**config.mk**
```make
export PLATFORM = ihp-sg13g2
export DESIGN_NAME = execute_memory_pipe_reg_flat
export DESIGN_NICKNAME = d
export VERILOG_FILES = /design/src/rtl/execute_memory_pipe_reg_if.sv /design/src/rtl/execute_memory_pipe_reg.sv /design/src/flat_wrapper.sv
export SDC_FILE = /design/constraint.sdc
export NUM_CORES = 1
export LEC_CHECK = 0
export ABC_AREA = 0
export BUFFER_PORTS_ARGS = -buffer_cell sg13g2_buf_2
export CAP_MARGIN = 20
export CELL_PAD_IN_SITES_DETAIL_PLACEMENT = 1
export CELL_PAD_IN_SITES_GLOBAL_PLACEMENT = 2
export CORE_MARGIN = 20
export CORE_UTILIZATION = 32
export DETAILED_ROUTE_END_ITERATION = 8
export PLACE_DENSITY_LB_ADDON = 0.12
export SYNTH_ARGS = -nofsm -noshare
export SYNTH_HDL_FRONTEND = slang
export SYNTH_SLANG_ARGS = --single-unit
```
**constraint.sdc**
```tcl
create_clock -name CLK -period 1.2 [get_ports CLK]
set_input_delay 0.06 -clock CLK [delete_from_list [all_inputs] [get_ports CLK]]
set_output_delay 0.06 -clock CLK [all_outputs]
set_load 0.01 [all_outputs]
```
**src/rtl/execute_memory_pipe_reg_if.sv**
```systemverilog
// EX/MEM boundary bundle: E-side capture fields and hazard controls in,
// registered M-side fields and debug counters out.
interface execute_memory_pipe_reg_if #(
  parameter int DATA_WIDTH      = 32,
  parameter int ADDRESS_WIDTH   = 5,
  parameter int RESULTSRC_WIDTH = 2,
  parameter int COUNT_WIDTH     = 16
);
  logic                       StallM;
  logic                       FlushM;
  logic                       ValidE;
  logic                       RegWriteE;
  logic                       MemWriteE;
  logic                       a_typeE;
  logic [RESULTSRC_WIDTH-1:0] ResultSrcE;
  logic [ADDRESS_WIDTH-1:0]   RdE;
  logic [DATA_WIDTH-1:0]      ALUResultE;
  logic [DATA_WIDTH-1:0]      WriteDataE;
  logic [DATA_WIDTH-1:0]      PCPlus4E;

  logic                       ValidM;
  logic                       RegWriteM;
  logic                       MemWriteM;
  logic                       a_typeM;
  logic [RESULTSRC_WIDTH-1:0] ResultSrcM;
  logic [ADDRESS_WIDTH-1:0]   RdM;
  logic [DATA_WIDTH-1:0]      ALUResultM;
  logic [DATA_WIDTH-1:0]      WriteDataM;
  logic [DATA_WIDTH-1:0]      PCPlus4M;
  logic [COUNT_WIDTH-1:0]     StallCount;
  logic [COUNT_WIDTH-1:0]     BubbleCount;

  modport master (
    output StallM, FlushM, ValidE, RegWriteE, MemWriteE, a_typeE,
           ResultSrcE, RdE, ALUResultE, WriteDataE, PCPlus4E,
    input  ValidM, RegWriteM, MemWriteM, a_typeM, ResultSrcM, RdM,
           ALUResultM, WriteDataM, PCPlus4M, StallCount, BubbleCount
  );

  modport slave (
    input  StallM, FlushM, ValidE, RegWriteE, MemWriteE, a_typeE,
           ResultSrcE, RdE, ALUResultE, WriteDataE, PCPlus4E,
    output ValidM, RegWriteM, MemWriteM, a_typeM, ResultSrcM, RdM,
           ALUResultM, WriteDataM, PCPlus4M, StallCount, BubbleCount
  );
endinterface

```
**src/rtl/execute_memory_pipe_reg.sv**
```systemverilog
// EX/MEM pipeline register with stall hold, flush/idle bubbles, x0-write
// suppression and saturating stall/bubble counters for hazard debug.
module execute_memory_pipe_reg #(
  parameter int DATA_WIDTH      = 32,
  parameter int ADDRESS_WIDTH   = 5,
  parameter int RESULTSRC_WIDTH = 2,
  parameter int COUNT_WIDTH     = 16
) (
  input  logic                      CLK,
  input  logic                      RST,
  execute_memory_pipe_reg_if.slave  bus
);

  localparam logic [COUNT_WIDTH-1:0] CNT_ONE = COUNT_WIDTH'(1);

  function automatic logic [COUNT_WIDTH-1:0] sat_inc(input logic [COUNT_WIDTH-1:0] c);
    return (&c) ? c : c + CNT_ONE;
  endfunction

  logic                       vld_p0;
  logic                       reg_write_p0;
  logic                       mem_write_p0;
  logic                       a_type_p0;
  logic [RESULTSRC_WIDTH-1:0] result_src_p0;
  logic [ADDRESS_WIDTH-1:0]   rd_p0;
  logic [DATA_WIDTH-1:0]      alu_result_p0;
  logic [DATA_WIDTH-1:0]      write_data_p0;
  logic [DATA_WIDTH-1:0]      pc_plus4_p0;
  logic [COUNT_WIDTH-1:0]     stall_cnt_p0;
  logic [COUNT_WIDTH-1:0]     bubble_cnt_p0;

  // E -> M boundary: priority is reset, flush, stall, idle bubble, capture
  always_ff @(posedge CLK) begin
    if (RST) begin
      vld_p0        <= 1'b0;
      reg_write_p0  <= 1'b0;
      mem_write_p0  <= 1'b0;
      a_type_p0     <= 1'b0;
      result_src_p0 <= '0;
      rd_p0         <= '0;
      alu_result_p0 <= '0;
      write_data_p0 <= '0;
      pc_plus4_p0   <= '0;
      stall_cnt_p0  <= '0;
      bubble_cnt_p0 <= '0;
    end else if (bus.FlushM || (!bus.StallM && !bus.ValidE)) begin
      vld_p0        <= 1'b0;
      reg_write_p0  <= 1'b0;
      mem_write_p0  <= 1'b0;
      a_type_p0     <= 1'b0;
      result_src_p0 <= '0;
      rd_p0         <= '0;
      alu_result_p0 <= '0;
      write_data_p0 <= '0;
      pc_plus4_p0   <= '0;
      bubble_cnt_p0 <= sat_inc(bubble_cnt_p0);
    end else if (bus.StallM) begin
      stall_cnt_p0  <= sat_inc(stall_cnt_p0);
    end else begin
      vld_p0        <= 1'b1;
      reg_write_p0  <= bus.RegWriteE && (bus.RdE != '0);
      mem_write_p0  <= bus.MemWriteE;
      a_type_p0     <= bus.a_typeE;
      result_src_p0 <= bus.ResultSrcE;
      rd_p0         <= bus.RdE;
      alu_result_p0 <= bus.ALUResultE;
      write_data_p0 <= bus.WriteDataE;
      pc_plus4_p0   <= bus.PCPlus4E;
    end
  end

  assign bus.ValidM      = vld_p0;
  assign bus.RegWriteM   = reg_write_p0;
  assign bus.MemWriteM   = mem_write_p0;
  assign bus.a_typeM     = a_type_p0;
  assign bus.ResultSrcM  = result_src_p0;
  assign bus.RdM         = rd_p0;
  assign bus.ALUResultM  = alu_result_p0;
  assign bus.WriteDataM  = write_data_p0;
  assign bus.PCPlus4M    = pc_plus4_p0;
  assign bus.StallCount  = stall_cnt_p0;
  assign bus.BubbleCount = bubble_cnt_p0;

endmodule

```
**src/flat_wrapper.sv**
```systemverilog
// flat-port wrapper written by rule: the top's interface ports become plain ports
module execute_memory_pipe_reg_flat 
#(
  parameter int DATA_WIDTH      = 32,
  parameter int ADDRESS_WIDTH   = 5,
  parameter int RESULTSRC_WIDTH = 2,
  parameter int COUNT_WIDTH     = 16
)
  (CLK, RST, bus_StallM, bus_FlushM, bus_ValidE, bus_RegWriteE, bus_MemWriteE, bus_a_typeE, bus_ResultSrcE, bus_RdE, bus_ALUResultE, bus_WriteDataE, bus_PCPlus4E, bus_ValidM, bus_RegWriteM, bus_MemWriteM, bus_a_typeM, bus_ResultSrcM, bus_RdM, bus_ALUResultM, bus_WriteDataM, bus_PCPlus4M, bus_StallCount, bus_BubbleCount);
  execute_memory_pipe_reg_if #(.DATA_WIDTH(DATA_WIDTH), .ADDRESS_WIDTH(ADDRESS_WIDTH), .RESULTSRC_WIDTH(RESULTSRC_WIDTH), .COUNT_WIDTH(COUNT_WIDTH)) bus_i ();
  input  logic CLK;
  input  logic RST;
  input wire logic [$bits(bus_i.StallM)-1:0] bus_StallM;
  input wire logic [$bits(bus_i.FlushM)-1:0] bus_FlushM;
  input wire logic [$bits(bus_i.ValidE)-1:0] bus_ValidE;
  input wire logic [$bits(bus_i.RegWriteE)-1:0] bus_RegWriteE;
  input wire logic [$bits(bus_i.MemWriteE)-1:0] bus_MemWriteE;
  input wire logic [$bits(bus_i.a_typeE)-1:0] bus_a_typeE;
  input wire logic [$bits(bus_i.ResultSrcE)-1:0] bus_ResultSrcE;
  input wire logic [$bits(bus_i.RdE)-1:0] bus_RdE;
  input wire logic [$bits(bus_i.ALUResultE)-1:0] bus_ALUResultE;
  input wire logic [$bits(bus_i.WriteDataE)-1:0] bus_WriteDataE;
  input wire logic [$bits(bus_i.PCPlus4E)-1:0] bus_PCPlus4E;
  output wire logic [$bits(bus_i.ValidM)-1:0] bus_ValidM;
  output wire logic [$bits(bus_i.RegWriteM)-1:0] bus_RegWriteM;
  output wire logic [$bits(bus_i.MemWriteM)-1:0] bus_MemWriteM;
  output wire logic [$bits(bus_i.a_typeM)-1:0] bus_a_typeM;
  output wire logic [$bits(bus_i.ResultSrcM)-1:0] bus_ResultSrcM;
  output wire logic [$bits(bus_i.RdM)-1:0] bus_RdM;
  output wire logic [$bits(bus_i.ALUResultM)-1:0] bus_ALUResultM;
  output wire logic [$bits(bus_i.WriteDataM)-1:0] bus_WriteDataM;
  output wire logic [$bits(bus_i.PCPlus4M)-1:0] bus_PCPlus4M;
  output wire logic [$bits(bus_i.StallCount)-1:0] bus_StallCount;
  output wire logic [$bits(bus_i.BubbleCount)-1:0] bus_BubbleCount;
  assign bus_i.StallM = bus_StallM;
  assign bus_i.FlushM = bus_FlushM;
  assign bus_i.ValidE = bus_ValidE;
  assign bus_i.RegWriteE = bus_RegWriteE;
  assign bus_i.MemWriteE = bus_MemWriteE;
  assign bus_i.a_typeE = bus_a_typeE;
  assign bus_i.ResultSrcE = bus_ResultSrcE;
  assign bus_i.RdE = bus_RdE;
  assign bus_i.ALUResultE = bus_ALUResultE;
  assign bus_i.WriteDataE = bus_WriteDataE;
  assign bus_i.PCPlus4E = bus_PCPlus4E;
  assign bus_ValidM = bus_i.ValidM;
  assign bus_RegWriteM = bus_i.RegWriteM;
  assign bus_MemWriteM = bus_i.MemWriteM;
  assign bus_a_typeM = bus_i.a_typeM;
  assign bus_ResultSrcM = bus_i.ResultSrcM;
  assign bus_RdM = bus_i.RdM;
  assign bus_ALUResultM = bus_i.ALUResultM;
  assign bus_WriteDataM = bus_i.WriteDataM;
  assign bus_PCPlus4M = bus_i.PCPlus4M;
  assign bus_StallCount = bus_i.StallCount;
  assign bus_BubbleCount = bus_i.BubbleCount;
  execute_memory_pipe_reg #(.DATA_WIDTH(DATA_WIDTH), .ADDRESS_WIDTH(ADDRESS_WIDTH), .RESULTSRC_WIDTH(RESULTSRC_WIDTH), .COUNT_WIDTH(COUNT_WIDTH)) u_core (.CLK(CLK), .RST(RST), .bus(bus_i));
endmodule
```
**After elaboration in Yosys (flattened, before gate mapping)**

Index checks and enable logic that the tools add are counted.

- Flip-flop bits (word level): 139
- Input bits: 111
- Output and inout port bits: 139
- Logic and storage cells: 27

- Add/sub/neg operators: 2
- Reductions and logical operators: 11
- Bitwise logic cells: 3

Operators with widths:

| operator | count |
|---|---|
| adder 16 x 1 -> 16 bit, second input constant | 2 |
| AND reduction 16 bit | 2 |
| nonzero test 5 bit | 1 |
| NOT 1 bit | 3 |
| AND reduction 3 bit | 1 |
| logical AND 1 bit | 2 |
| zero test 1 bit | 2 |
| AND reduction 2 bit | 1 |
| OR reduction 2 bit | 1 |
| logical OR 1 bit | 1 |

**Depth between registers and ports, before layout**

Gate-level depths: netlist (run 1).

- Depth after elaboration: 5
- Mapped depth: 8
- Depth with buffers taken out: 4

**Least setup slack after synthesis (run 1)**

No wires, ideal clock.

- Path kind: reg2reg
- Start point: register u_core.bubble_cnt_p0[8] (netlist: u_core.bus.BubbleCount[8])
- End point: register u_core.bubble_cnt_p0[12] (netlist: u_core.bus.BubbleCount[12])
- Buffers on the path: 0
- Required time: 1.078 ns
- Arrival: 0.977 ns
- Library setup time: 0.122 ns
- Clock period less this slack: 1.098 ns
- Slack: 0.102 ns
- Stages on the path, launching flop included: 5
- Cells stage by stage: dfrbpq_1 -> nand4_1 -> or2_1 -> nor4_2 -> mux2_1

- Longest elaborated chain between the ends: 3
- Elaborated cells between the ends (all ways): 4
- Classes of those cells: add/sub (1); bitwise (1); reduce/logical (2)

RTL lines:

| item | line | source |
|---|---|---|
| from (decl) | execute_memory_pipe_reg.sv:30 | `logic [COUNT_WIDTH-1:0] bubble_cnt_p0;` |
| from (signal assigned) | execute_memory_pipe_reg.sv:56 | `bubble_cnt_p0 <= sat_inc(bubble_cnt_p0);` |
| parallel branches: the longest is 3 deep, another holds adder 16 x 1 -> 16 bit | - |  |

Several ways; the timed one is not identified.
A chain may end at the register's enable or synchronous reset.

**Worst setup path in the final report (run 1)**

Same ends and word-level chain as after synthesis.

==> results.md, run 1 <==
* Internal Power at between 10 and 15 mW
* Leakage at between 1000 and 1500 nW
* Synthesized cell area at roughly 12000 um2
* Failing checks: max-fanout violations
* CTS tree: done
* Vias in the first global route at between 6000 and 7000
* Max_cap viols at 0
* H-Tree Depth at 5
* Hold Path Class: primary input to flop
* Grt total ovfl at 0
* Power share of the clock group at 0.437
* Period utilization at 0.930
* Clk Tree Root Cell: buf_8
* CP peak stage delay at around 0.21 ns
* Max-fanout violation count at 1
* Worst Path Required at 1.45 ns
* Worst setup endpoint: u_core.bus.BubbleCount[12]$_SDFFE_PP0P_
* Vias at ~6200
* Net count, final at 1382
* Rows at between 40 and 50
* Final Max Tran Viols at 0
* Worst Setup Start Kind: flop
* Hold-critical path depth at 4
* Crit-path slowest cell: dfrbpq_1
* Drt total wl at 33000 um
* GRT Overall Usage at 0.0820
* Via density at ~5
* Run status: finished, violations left
* Die area at roughly 53000 um2
* Share of cells above drive strength 1 at 0.250
* Inserted Clock Buffers at 49
* Number of DRC markers in iteration 0 at 239
* Worst-path clk slew at approximately 0.03 ns
* Worst-path maximum fanout at 5
* Starting Density at 0.331
* Setup WS post-layout at between 0.08 and 0.09 ns
* RR Endpoint: u_core.bus.BubbleCount[12]$_SDFFE_PP0P_
* Layout area overhead at 59.6%
* Drt first pass iters at 4
* Minimum period implied by the final worst setup slack at around 1.1 ns
* CP Capture Type: flop
* # fillers at approximately 2400
* CORE AREA at roughly 35000 um2
* DIE HEIGHT at ~230 um
* Flops & latches, synth at 139
* Drt drc at 0
* Worst skew pair latency at 0.37 ns
* Worst VDD drop at between 0.01 and 0.015 V
* Worst-Margin Slew at approximately 0.23 ns
* RSZ-0062 raised after global routing: false
* Kind of critical path: flop to flop
* Setup-failing EPs final at 0
* Worst reg2reg setup slack at between 0.08 and 0.09 ns
* Clk buf depth at 3
* P per Cell Area at ~700 nW/um2
* Crit path max-delay family: simple AND/OR/NAND/NOR gates
* Switching part of the total power at 0.164
* YS warnings at 1
* Hold Vio Cnt, Final at 0
* DPL Wire Length at about 25000 um
* Switching power at roughly 2.1 mW
* Drt wl/cell at ~26 um
* N_diodes at 0
* Number of cells on the critical path at 5
* Placer Congestion at approximately 0.59
* Mean post-synth cell area at 17.2 um2
* Pre-CTS WS at between 0.06 and 0.07 ns
* Relative max-transition margin at 0.909
* Final ANT Viol Nets at 0
* Seq/Total Area, Yosys at 0.583
* # IOs at 250
* Die Span X at ~230 um
* Reg power frac at 0.495
* Critical Path AT at 1.36 ns
* Initial antenna violation count at 0
* Skew final at approximately 0.0065 ns
* Clock sink count at around 140
* Fmax at 0.896 GHz
* Crit path cell chain: nand4_1 > buf_1 > or2_1 > nor4_2 > mux2_1
* Largest net degree at the start of global routing at 17
* Comb pwr share at 0.068
* Setup_tns at 0 ns
* Global-route wire length before repair at between 50000 and 60000 um
* WP buf/inv at 1
* Yosys cell types at 29
* Mapped Cells at a little under 700
* CP Launch Point: u_core.bus.BubbleCount[8]$_SDFFE_PP0P_
* FF-to-FF Start: u_core.bus.BubbleCount[8]$_SDFFE_PP0P_
* IO Port Bufs at roughly 250
* Worst-case reg-to-reg path depth at 5
* Tap Count at 0
==> cell families (layout without fill, tap and decap cells) <==
logic type,after synthesis,count (layout),synth area share
simple gates,323,323,0.245
compound gates,139,139,0.111
mux,11,11,0.0171
flops,139,139,0.583
other cells,1,139,0.000622
buf+inv,67,529,0.0437
==> power by group through the flow <==
stage	sequential, mW	combinational, mW	clock [mW]
after floorplan	6.50	0.319	0
after global placement	6.48	0.648	0
after detailed placement	6.49	0.651	0
after CTS	6.43	0.880	5.78
after global routing	6.44	0.978	6.01
final	6.44	0.885	5.68
==> registers in the layout (all words and copies together) (netlist names) <==
| signal | count |
|---|---|
| u_core.bus.ResultSrcM | 2 |
| u_core.bus.WriteDataM | 32 |
| u_core.bus.RdM | 5 |
| u_core.bus.ALUResultM | 32 |
| u_core.bus.StallCount | 16 |
| u_core.bus.a_typeM | 1 |
| u_core.bus.PCPlus4M | 32 |
| u_core.bus.MemWriteM | 1 |
| u_core.bus.RegWriteM | 1 |
| u_core.bus.BubbleCount | 16 |
| u_core.bus.ValidM | 1 |
==> worst min-delay path by stage <==
stage | slack (ns) | to | start
after floorplan | 0.21 | u_core.bus.BubbleCount[0]$_SDFFE_PP0P_ | RST
after global placement | 0.24 | u_core.bus.BubbleCount[5]$_SDFFE_PP0P_ | RST
after detailed placement | 0.24 | u_core.bus.BubbleCount[5]$_SDFFE_PP0P_ | RST
after CTS | 0.03 | u_core.bus.WriteDataM[18]$_SDFFE_PP0N_ | bus_StallM
after global routing | 0.05 | u_core.bus.WriteDataM[18]$_SDFFE_PP0N_ | bus_StallM
final | 0.04 | u_core.bus.WriteDataM[18]$_SDFFE_PP0N_ | bus_StallM
==> layout by cell type (no fill, tap or decap), drive strengths merged <==
cell | synthesis | layout
a221oi | 4 | 4
and3 | 3 | 3
nor3 | 20 | 20
nand4 | 10 | 10
nand3b | 1 | 1
dfrbpq | 139 | 139
o21ai | 8 | 8
nand2 | 9 | 9
inv | 16 | 27
and2 | 5 | 5
mux2 | 11 | 11
a21oi | 126 | 126
a21o | 1 | 1
dlygate4sd3 | 0 | 108
and4 | 6 | 6
nor4 | 4 | 4
nor2 | 128 | 128
or4 | 1 | 1
nand3 | 14 | 14
or3 | 2 | 2
tiehi | 1 | 139
or2 | 4 | 4
nor2b | 116 | 116
buf | 51 | 394
==> synthesized netlist by cell type <==
library cell | instances | share of area
nor4_2 | 4 | 0.0075
buf_8 | 1 | 0.0020
nand3b_1 | 1 | 0.0011
a21o_1 | 1 | 0.0011
and2_1 | 5 | 0.0039
buf_1 | 39 | 0.024
nor2b_1 | 116 | 0.090
mux2_1 | 11 | 0.017
or3_1 | 2 | 0.0022
or4_1 | 1 | 0.0012
nor3_1 | 15 | 0.012
and4_1 | 6 | 0.0075
o21ai_1 | 8 | 0.0062
nor2_1 | 126 | 0.078
a221oi_1 | 4 | 0.0050
nand4_1 | 10 | 0.0093
or2_1 | 4 | 0.0031
nand2_1 | 9 | 0.0056
nor3_2 | 5 | 0.0070
buf_2 | 8 | 0.0062
tiehi | 1 | 0.00062
buf_4 | 3 | 0.0037
inv_1 | 16 | 0.0075
and3_1 | 3 | 0.0033
nor2_2 | 2 | 0.0019
dfrbpq_1 | 139 | 0.58
a21oi_1 | 125 | 0.097
a21oi_2 | 1 | 0.0012
nand3_1 | 14 | 0.011
==> layer usage <==
metal	up-vias	wire [um]	part of all wire	global-route usage
Metal1	3424	-	-	-
Metal2	2765	18300	0.55	0.206
Metal3	36	14300	0.43	0.129
Metal4	0	452	0.014	0.00114
Metal5	-	0	0	0
==> repair_timing <==
action	4_1_cts	5_1_grt
hold endpoints to repair	109	0
setup buffers	0	3
gates resized for setup	0	1
hold buffers	108	0
endpoints found under the setup margin	0	7
==> worst register-to-register path, stage delays in order (launching register included) <==
cell      delay, ns
dfrbpq_1       0.21
nand4_1        0.12
buf_1          0.14
or2_1          0.17
nor4_2         0.17
mux2_1         0.19
==> through the flow <==
step / hold slack [ns] / total power [mW] / utilization / cell area (um2) / instances
final: 0.0371 / 13.0 / 0.528 / 18600 / 1280
after global routing: 0.0517 / 13.4 / 0.528 / 18600 / 1280
after CTS: 0.0345 / 13.1 / 0.527 / 18600 / 1277
after detailed placement: 0.242 / 7.14 / 0.433 / 15300 / 1109
after global placement: 0.243 / 7.13 / 0.433 / 15300 / 1109
after floorplan: 0.213 / 6.82 / - / 12700 / 818
==> area by class of cell <==
class                           count  area, um2  share of cell area
Multi-Input combinational cell    473       4350               0.233
Clock inverter                     11       59.9             0.00321
Timing Repair Buffer              453       4810               0.258
Inverter                           16       87.1             0.00468
Clock buffer                       49       1500              0.0808
Tie cell                          139       1010              0.0542
Sequential cell                   139       6810               0.366
(Power assumes the default switching activity.)
==> run 2, diff against run 1 <==
--- a/config.mk
+++ b/config.mk
@@ -5,7 +5,7 @@
 export SDC_FILE = /design/constraint.sdc
 export NUM_CORES = 1
 export LEC_CHECK = 0
-export ABC_AREA = 0
+export ABC_AREA = 1
 export BUFFER_PORTS_ARGS = -buffer_cell sg13g2_buf_2
 export CAP_MARGIN = 20
 export CELL_PAD_IN_SITES_DETAIL_PLACEMENT = 1
==> run 2 against run 1 <==
Against the previous run:
- the flow finishes with violations (max-fanout violations, negative setup slack)
- clock skew about the same
- utilization grew 1.4 points
- non-clock buffer count up 58
- global-route usage grew 0.44 points
- largest cell class unchanged
==> results.md, run 2 <==
* CP peak stage delay at 0.18 ns (-0.03 ns)
* Setup WS post-layout at -0.351 ns (-0.435 ns)
* Period utilization at 1.29 (+0.362)
* Critical Path AT at 1.79 ns (+0.43 ns)
* # fillers at 2407 (+1.7%)
* Mapped Cells at 682 (+0.29%)
* Drt total wl at 34400 um (+4.2%)
* Max-fanout violation count at 1 (unchanged)
* Final Max Tran Viols at 0 (unchanged)
* Post-layout instance area at 18900 um2 (+1.4%)
* Worst Setup Start Kind: flop
* Sequential Area at 6820 um2 (+0.16%)
* RSZ-0062 raised after global routing: true
* Net count, final at 1449 (+4.8%)
* Rows at 49 (unchanged)
* Placer Congestion at 0.527 (-10%)
* Layout area overhead at 66.3%
* Worst skew pair latency at 0.37 ns (about the same)
* Drt first pass iters at 4 (unchanged)
* Relative max-transition margin at 0.906 (-0.00277)
* H-Tree Depth at 5 (unchanged)
* Minimum period implied by the final worst setup slack at 1.55 ns (+0.435 ns)
* Starting Density at 0.326 (-0.00479)
* Drt wl/cell at 25.6 um (-0.96%)
* Hold Vio Cnt, Final at 0 (unchanged)
* Fmax at 0.645 GHz (-28%)
* Vias at 6519 (+4.7%)
* DIE HEIGHT at 228 um (-1.1%)
* Clk buf depth at 3 (unchanged)
* Run status: finished, violations left
* Crit path cell chain: inv_1 > nor3_2 > nand4_1 > buf_2 > nor3_2 > nand3_1 > nor3_2 > nand3_1 > buf_4 > nand3_1 > nand2_1 > nor2_2
* YS warnings at 1 (unchanged)
* Die Span X at 228 um (-1.1%)
* Seq/Total Area, Yosys at 0.600 (+0.0161)
* IO Port Bufs at 249 (unchanged)
* Drt drc at 0 (unchanged)
* Kind of critical path: flop to flop
* GRT Overall Usage at 0.0863 (+0.00435)
* P per Cell Area at 689 nW/um2 (-1.2%)
* Number of DRC markers in iteration 0 at 227 (-5.0%)
* Tap Count at 0 (unchanged)
* CORE AREA at 34900 um2 (-1.3%)
* Via density at 4.84 (-0.49%)
* Clk Tree Root Cell: buf_8
* Internal Power at 10.8 mW (-0.28%)
* Synthesized cell area at 11400 um2 (-2.7%)
* Grt total ovfl at 0 (unchanged)
* Worst-Margin Slew at 0.236 ns (+0.00693 ns)
* Die area at 52200 um2 (-2.2%)
* Synth top area share at 0.600 (+0.0161)
* Leakage at 999 nW (-5.9%)
* N_diodes at 0 (unchanged)
* Top post-synthesis cells by area: dfrbpq_1 (60%), nand2_1 (15%), a21oi_1 (10%)
* Final ANT Viol Nets at 0 (unchanged)
* Total power at 13.0 mW (+0.18%)
* Multi-input logic area at 4100 um2 (-5.7%)
* Inserted Clock Buffers at 49 (unchanged)
* Hold Path Class: primary input to flop
* Yosys cell types at 29 (unchanged)
* Most common cell after layout, fill and taps aside: buf_2
* Initial antenna violation count at 0 (unchanged)
* Flops & latches, synth at 139 (unchanged)
* Top-count cell post-synth: nand2_1
* Global-route wire length before repair at 51100 um (+1.8%)
* Synth cell count leaders: nand2_1 (237), dfrbpq_1 (139), a21oi_1 (129), buf_1 (37), inv_1 (28)
* RR Endpoint: u_core.bus.BubbleCount[3]$_SDFFE_PP0P_
* Post-DP Area at 15200 um2 (-0.75%)
* CTS tree: done
* Beginning of the worst hold path: bus_FlushM
* Primary flip-flop cell chosen by synthesis mapping: dfrbpq_1
* Comb pwr share at 0.067 (about the same)
* DPL Wire Length at 25600 um (+2.6%)
* CP Capture Type: flop
* Clock sink count at 139 (unchanged)
* Commonest cells after routing, fill and taps aside: buf_2 (260), nand2_1 (228), tiehi (139)
* Crit-path slowest cell: dfrbpq_2
* Worst-case reg-to-reg path depth at 12 (+7)
* Failing checks: max-fanout violations, negative setup slack
* Max_cap viols at 0 (unchanged)
* # IOs at 250 (unchanged)
* Worst reg2reg setup slack at -0.35 ns (-0.43 ns)
* Worst Path Required at 1.44 ns (about the same)
* FF-to-FF Start: u_core.bus.BubbleCount[2]$_SDFFE_PP0P_
* Hold Path Sink: u_core.bus.RegWriteM$_SDFFE_PP0N_
* Vias in the first global route at 7042 (+3.1%)
* Switching part of the total power at 0.167 (+0.00380)
* Hold-critical path depth at 5 (+1)
* Switching power at 2.18 mW (+2.5%)
* Synth area leader: dfrbpq_1
* Share of cells above drive strength 1 at 0.279 (+0.0291)
* Reg power frac at 0.496 (about the same)
* Worst-path maximum fanout at 8 (+3)
* Power share of the clock group at 0.437 (about the same)
* Worst VDD drop at 0.0196 V (+77%)
* Skew final at 0.00669 ns (+0.000215 ns)
* Mean post-synth cell area at 16.7 um2 (-3.0%)
* Largest net degree at the start of global routing at 17 (unchanged)
* Worst-path clk slew at 0.03 ns (about the same)
* Setup-failing EPs final at 32 (+32)
-- run 2: what timing repair did --
| action | CTS | global route |
|---|---|---|
| endpoints found under the hold margin | 110 | 0 |
| resized for setup | 11 | 14 |
| endpoints found under the setup margin | 32 | 32 |
| setup buffers | 33 | 11 |
| hold buffers | 108 | 0 |
| pin swaps | 8 | 12 |
-- run 2: layout make-up --
type                    count  area share
inverters                  28     0.00817
tie cells                 139      0.0534
clock buffers              49      0.0796
repair buffers            511       0.277
clock inverters            11     0.00317
flip-flops and latches    139       0.361
multi-input cells         470       0.217
-- run 2: worst max path at each step --
stage / startpoint / to / slack (ns) / cells after the start
floorplan: u_core.bus.BubbleCount[1]$_SDFFE_PP0P_ / u_core.bus.BubbleCount[5]$_SDFFE_PP0P_ / -0.24 / 11
global placement: u_core.bus.BubbleCount[2]$_SDFFE_PP0P_ / u_core.bus.BubbleCount[9]$_SDFFE_PP0P_ / -0.17 / 12
detailed placement: u_core.bus.BubbleCount[1]$_SDFFE_PP0P_ / u_core.bus.BubbleCount[12]$_SDFFE_PP0P_ / -0.25 / 11
CTS: u_core.bus.BubbleCount[1]$_SDFFE_PP0P_ / u_core.bus.BubbleCount[0]$_SDFFE_PP0P_ / -0.24 / 12
global route: u_core.bus.BubbleCount[1]$_SDFFE_PP0P_ / u_core.bus.BubbleCount[8]$_SDFFE_PP0P_ / -0.49 / 13
finish: u_core.bus.BubbleCount[2]$_SDFFE_PP0P_ / u_core.bus.BubbleCount[3]$_SDFFE_PP0P_ / -0.35 / 12
-- run 2: cells by family (layout without fill, tap and decap cells) --
logic type,Yosys count,in the layout,share of synthesized area
other cells,1,139,0.000639
xor+xnor,12,12,0.0153
flops,139,139,0.600
simple gates,316,316,0.219
buf+inv,72,599,0.0481
compound gates,142,142,0.117
-- run 2: through the flow --
stage	std cells	hold slack (ns)	utilization	setup TNS [ns]	setup WS, ns
floorplan	820	0.167	-	-5.93	-0.244
global placement	1139	0.236	0.435	-4.18	-0.167
detailed placement	1139	0.241	0.435	-5.92	-0.246
CTS	1340	0.0157	0.539	-5.86	-0.244
global route	1347	0.0252	0.542	-11.36	-0.493
finish	1347	0.0161	0.542	-7.83	-0.351
-- run 2: routing by layer --
layer   part of all wire  wire length (um)  GRT usage
Metal2              0.58             19800      0.227
Metal3              0.41             14200      0.128
Metal4             0.011               389    0.00169
Metal5                 0                 0          0
-- run 2: power groups by stage --
stage | registers, mW | clock network [mW] | logic (mW)
CTS | 6.45 | 5.77 | 0.866
global route | 6.46 | 6.01 | 0.968
floorplan | 6.52 | 0 | 0.261
finish | 6.45 | 5.69 | 0.875
detailed placement | 6.50 | 0 | 0.626
global placement | 6.50 | 0 | 0.623
-- run 2: worst max-delay path, delay by kind of cell, from the launching register on --
kind                   cells  cell delay (ns)
AND/OR/NAND/NOR            9             0.97
buffers and inverters      3             0.29
flip-flops                 1             0.18
==> run 3, diff against run 2 <==
--- a/config.mk
+++ b/config.mk
@@ -6,7 +6,7 @@
 export NUM_CORES = 1
 export LEC_CHECK = 0
 export ABC_AREA = 1
-export BUFFER_PORTS_ARGS = -buffer_cell sg13g2_buf_2
+export BUFFER_PORTS_ARGS = -buffer_cell sg13g2_buf_4
 export CAP_MARGIN = 20
 export CELL_PAD_IN_SITES_DETAIL_PLACEMENT = 1
 export CELL_PAD_IN_SITES_GLOBAL_PLACEMENT = 2
==> run 3 against run 2 <==
Against the previous run:
- the run still ends with max-fanout violations, negative setup slack unresolved
- utilization increased by 4.2 points
- clock power grew 1%
- cell area increased by 7.8%
- register-to-register slack improved by 0.07 ns
- critical path type unchanged
- critical path depth rose by 3
- maximum frequency increased by 4.6%
- global-route usage up 0.46 points
- largest cell class unchanged
==> results.md, run 3 (synthesis results as in run 2) <==
* Run status: finished, violations left
* Failing checks: max-fanout violations, negative setup slack
* Largest net degree at the start of global routing at 17 (unchanged)
* Drt wl/cell at 26.4 um (+3.2%)
* Metal4 wire len at 476 um (+22%)
* Post-layout util at 0.584 (+0.0422)
* Hold slack at 0.0380 ns (+0.0219 ns)
* Pre-CTS WS at -0.235 ns (+0.0105 ns)
* CP Launch Point: u_core.bus.StallCount[1]$_SDFFE_PP0P_
* GRT Overall Usage at 0.0909 (+0.00462)
* WP buf/inv at 7 (+4)
* RR Endpoint: u_core.bus.StallCount[8]$_SDFFE_PP0P_
* DPL Wire Length at 25700 um (+0.31%)
* Commonest cells after routing, fill and taps aside: buf_4 (254), nand2_1 (226), tiehi (139)
* Net count, final at 1454 (+0.35%)
* Worst Path Required at 1.44 ns (about the same)
* CP peak stage delay at 0.18 ns (about the same)
* Starting Density at 0.326 (unchanged)
* Top layer in use: Metal4
* Worst-case reg-to-reg path depth at 15 (+3)
* Crit path cell chain: nand3_1 > nor2b_2 > nand2_2 > nor2b_2 > nand2_2 > nor2_2 > buf_1 > buf_1 > buf_1 > buf_1 > buf_1 > buf_1 > buf_1 > nand3_1 > a21oi_1
* Clock sink count at 139 (unchanged)
* Number of cells on the critical path at 15 (+3)
* Drt total wl at 35700 um (+3.6%)
* Kind of critical path: flop to flop
* Final ANT Viol Nets at 0 (unchanged)
* Initial antenna violation count at 0 (unchanged)
* Worst VDD drop at 0.00642 V (-67%)
* Routed wl Metal3 at 14700 um (+3.0%)
* Placer Congestion at 0.528 (+0.27%)
* Inserted Clock Buffers at 49 (unchanged)
* Number of DRC markers in iteration 0 at 264 (+16%)
* Crit path max-delay family: simple AND/OR/NAND/NOR gates
* Worst reg2reg setup slack at -0.28 ns (+0.07 ns)
* Vias at 6576 (+0.87%)
* Grt total ovfl at 0 (unchanged)
* Clk Tree Root Cell: buf_8
* FF-to-FF Start: u_core.bus.StallCount[1]$_SDFFE_PP0P_
* Final Max Tran Viols at 0 (unchanged)
* DIE HEIGHT at 228 um (unchanged)
* Hold Path Class: primary input to flop
* Skew final at 0.00562 ns (-0.00107 ns)
* Fmax at 0.675 GHz (+4.6%)
* Hold Vio Cnt, Final at 0 (unchanged)
* Worst setup endpoint: u_core.bus.StallCount[8]$_SDFFE_PP0P_
* Die area at 52200 um2 (unchanged)
* Die Span X at 228 um (unchanged)
* Period utilization at 1.24 (-0.0568)
* Via density at 4.86 (+0.50%)
* Setup WS post-layout at -0.283 ns (+0.0682 ns)
* Clk buf depth at 3 (unchanged)
* Wire length on Metal2 at 20500 um (+3.7%)
* RSZ-0062 raised after global routing: true
* # fillers at 2286 (-5.0%)
* CTS tree: done
* Layout area overhead at 79.2%
* Rows at 49 (unchanged)
* Max-fanout violation count at 1 (unchanged)
* CP Capture Type: flop
* # IOs at 250 (unchanged)
* Crit-path slowest cell: dfrbpq_2
* Worst-path clk slew at 0.03 ns (about the same)
* CORE AREA at 34900 um2 (unchanged)
* Relative max-transition margin at 0.905 (-0.00139)
* P per Cell Area at 650 nW/um2 (-5.7%)
* IO Port Bufs at 249 (unchanged)
* Worst-Margin Slew at 0.239 ns (+0.00348 ns)
* Minimum period implied by the final worst setup slack at 1.48 ns (-0.0682 ns)
* Max_cap viols at 0 (unchanged)
* Worst-path maximum fanout at 2 (-6)
* Setup-failing EPs final at 32 (unchanged)
* Vias in the first global route at 7254 (+3.0%)
* N_diodes at 0 (unchanged)
* Worst skew pair latency at 0.37 ns (about the same)
* Share of cells above drive strength 1 at 0.283 (+0.00415)
* Most used cell, CP: buf_1
* Tap Count at 0 (unchanged)
* Worst Setup Start Kind: flop
* H-Tree Depth at 5 (unchanged)
* Most common cell after layout, fill and taps aside: buf_4
* Critical Path AT at 1.73 ns (-0.06 ns)
* Leakage at 954 nW (-4.5%)
* Drt first pass iters at 4 (unchanged)
* Global-route wire length before repair at 53500 um (+4.6%)
* Drt drc at 0 (unchanged)
[run 3: cell types whose count changed in the layout (fill, tap and decap cells not counted), sizes merged]
| cell | delta |
|---|---|
| dlygate4sd3 | +3 |
| buf | +2 |
[run 3: what timing repair did]
action                                  in CTS  in global routing
hold endpoints to repair                   109                  0
setup buffers                               35                 10
hold buffers                               111                  0
gates resized for setup                     14                 10
endpoints found under the setup margin      32                 34
cloned                                       0                  0
pin swaps                                    9                 13
[run 3: per-stage QoR]
stage                     instances  instance area, um2  TNS [ns]  total power, mW
after detailed placement       1140               16600     -5.52             7.26
after CTS                      1345               20300     -5.76             13.3
after global placement         1140               16600     -3.79             7.26
final                          1352               20400     -6.69             13.2
after global routing           1352               20400    -11.39             13.6
after floorplan                 820               12400     -5.93             6.78
[run 3: worst min-delay path: stages]
cell and delay [ns]:
buf_4 0.07, a21o_1 0.09, nor2_1 0.08, o21ai_1 0.05, a21oi_1 0.03
[run 3: how the worst min path moves through the flow]
stage	startpoint	end	slack [ns]	cells after the start
finish	bus_FlushM	u_core.bus.RegWriteM$_SDFFE_PP0N_	0.04	5
global route	bus_FlushM	u_core.bus.RegWriteM$_SDFFE_PP0N_	0.05	5
CTS	bus_FlushM	u_core.bus.RegWriteM$_SDFFE_PP0N_	0.02	5
detailed placement	RST	u_core.bus.StallCount[6]$_SDFFE_PP0P_	0.23	2
global placement	RST	u_core.bus.StallCount[6]$_SDFFE_PP0P_	0.23	2
floorplan	bus_RegWriteE	u_core.bus.RegWriteM$_SDFFE_PP0N_	0.17	2
[run 3: layer usage]
metal   track usage  up-vias
Metal2        0.244     3012
Metal4      0.00271        0
Metal5            0        -
Metal1            -     3519
Metal3        0.130       45
[run 3: power by group]
group / internal [mW] / switching, mW / total [mW]
Combinational: 0.579 / 0.441 / 1.02
Clock: 3.98 / 1.78 / 5.75
Sequential: 6.41 / 0.0401 / 6.46
[run 3: final cells by class]
type / instances / area (um2) / area share
timing repair buffer: 516 / 6720 / 0.330
inverter: 28 / 158 / 0.00775
clock buffer: 49 / 1500 / 0.0739
multi-input combinational: 470 / 4090 / 0.201
sequential: 139 / 6820 / 0.335
tie: 139 / 1010 / 0.0496
clock inverter: 11 / 59.9 / 0.00294
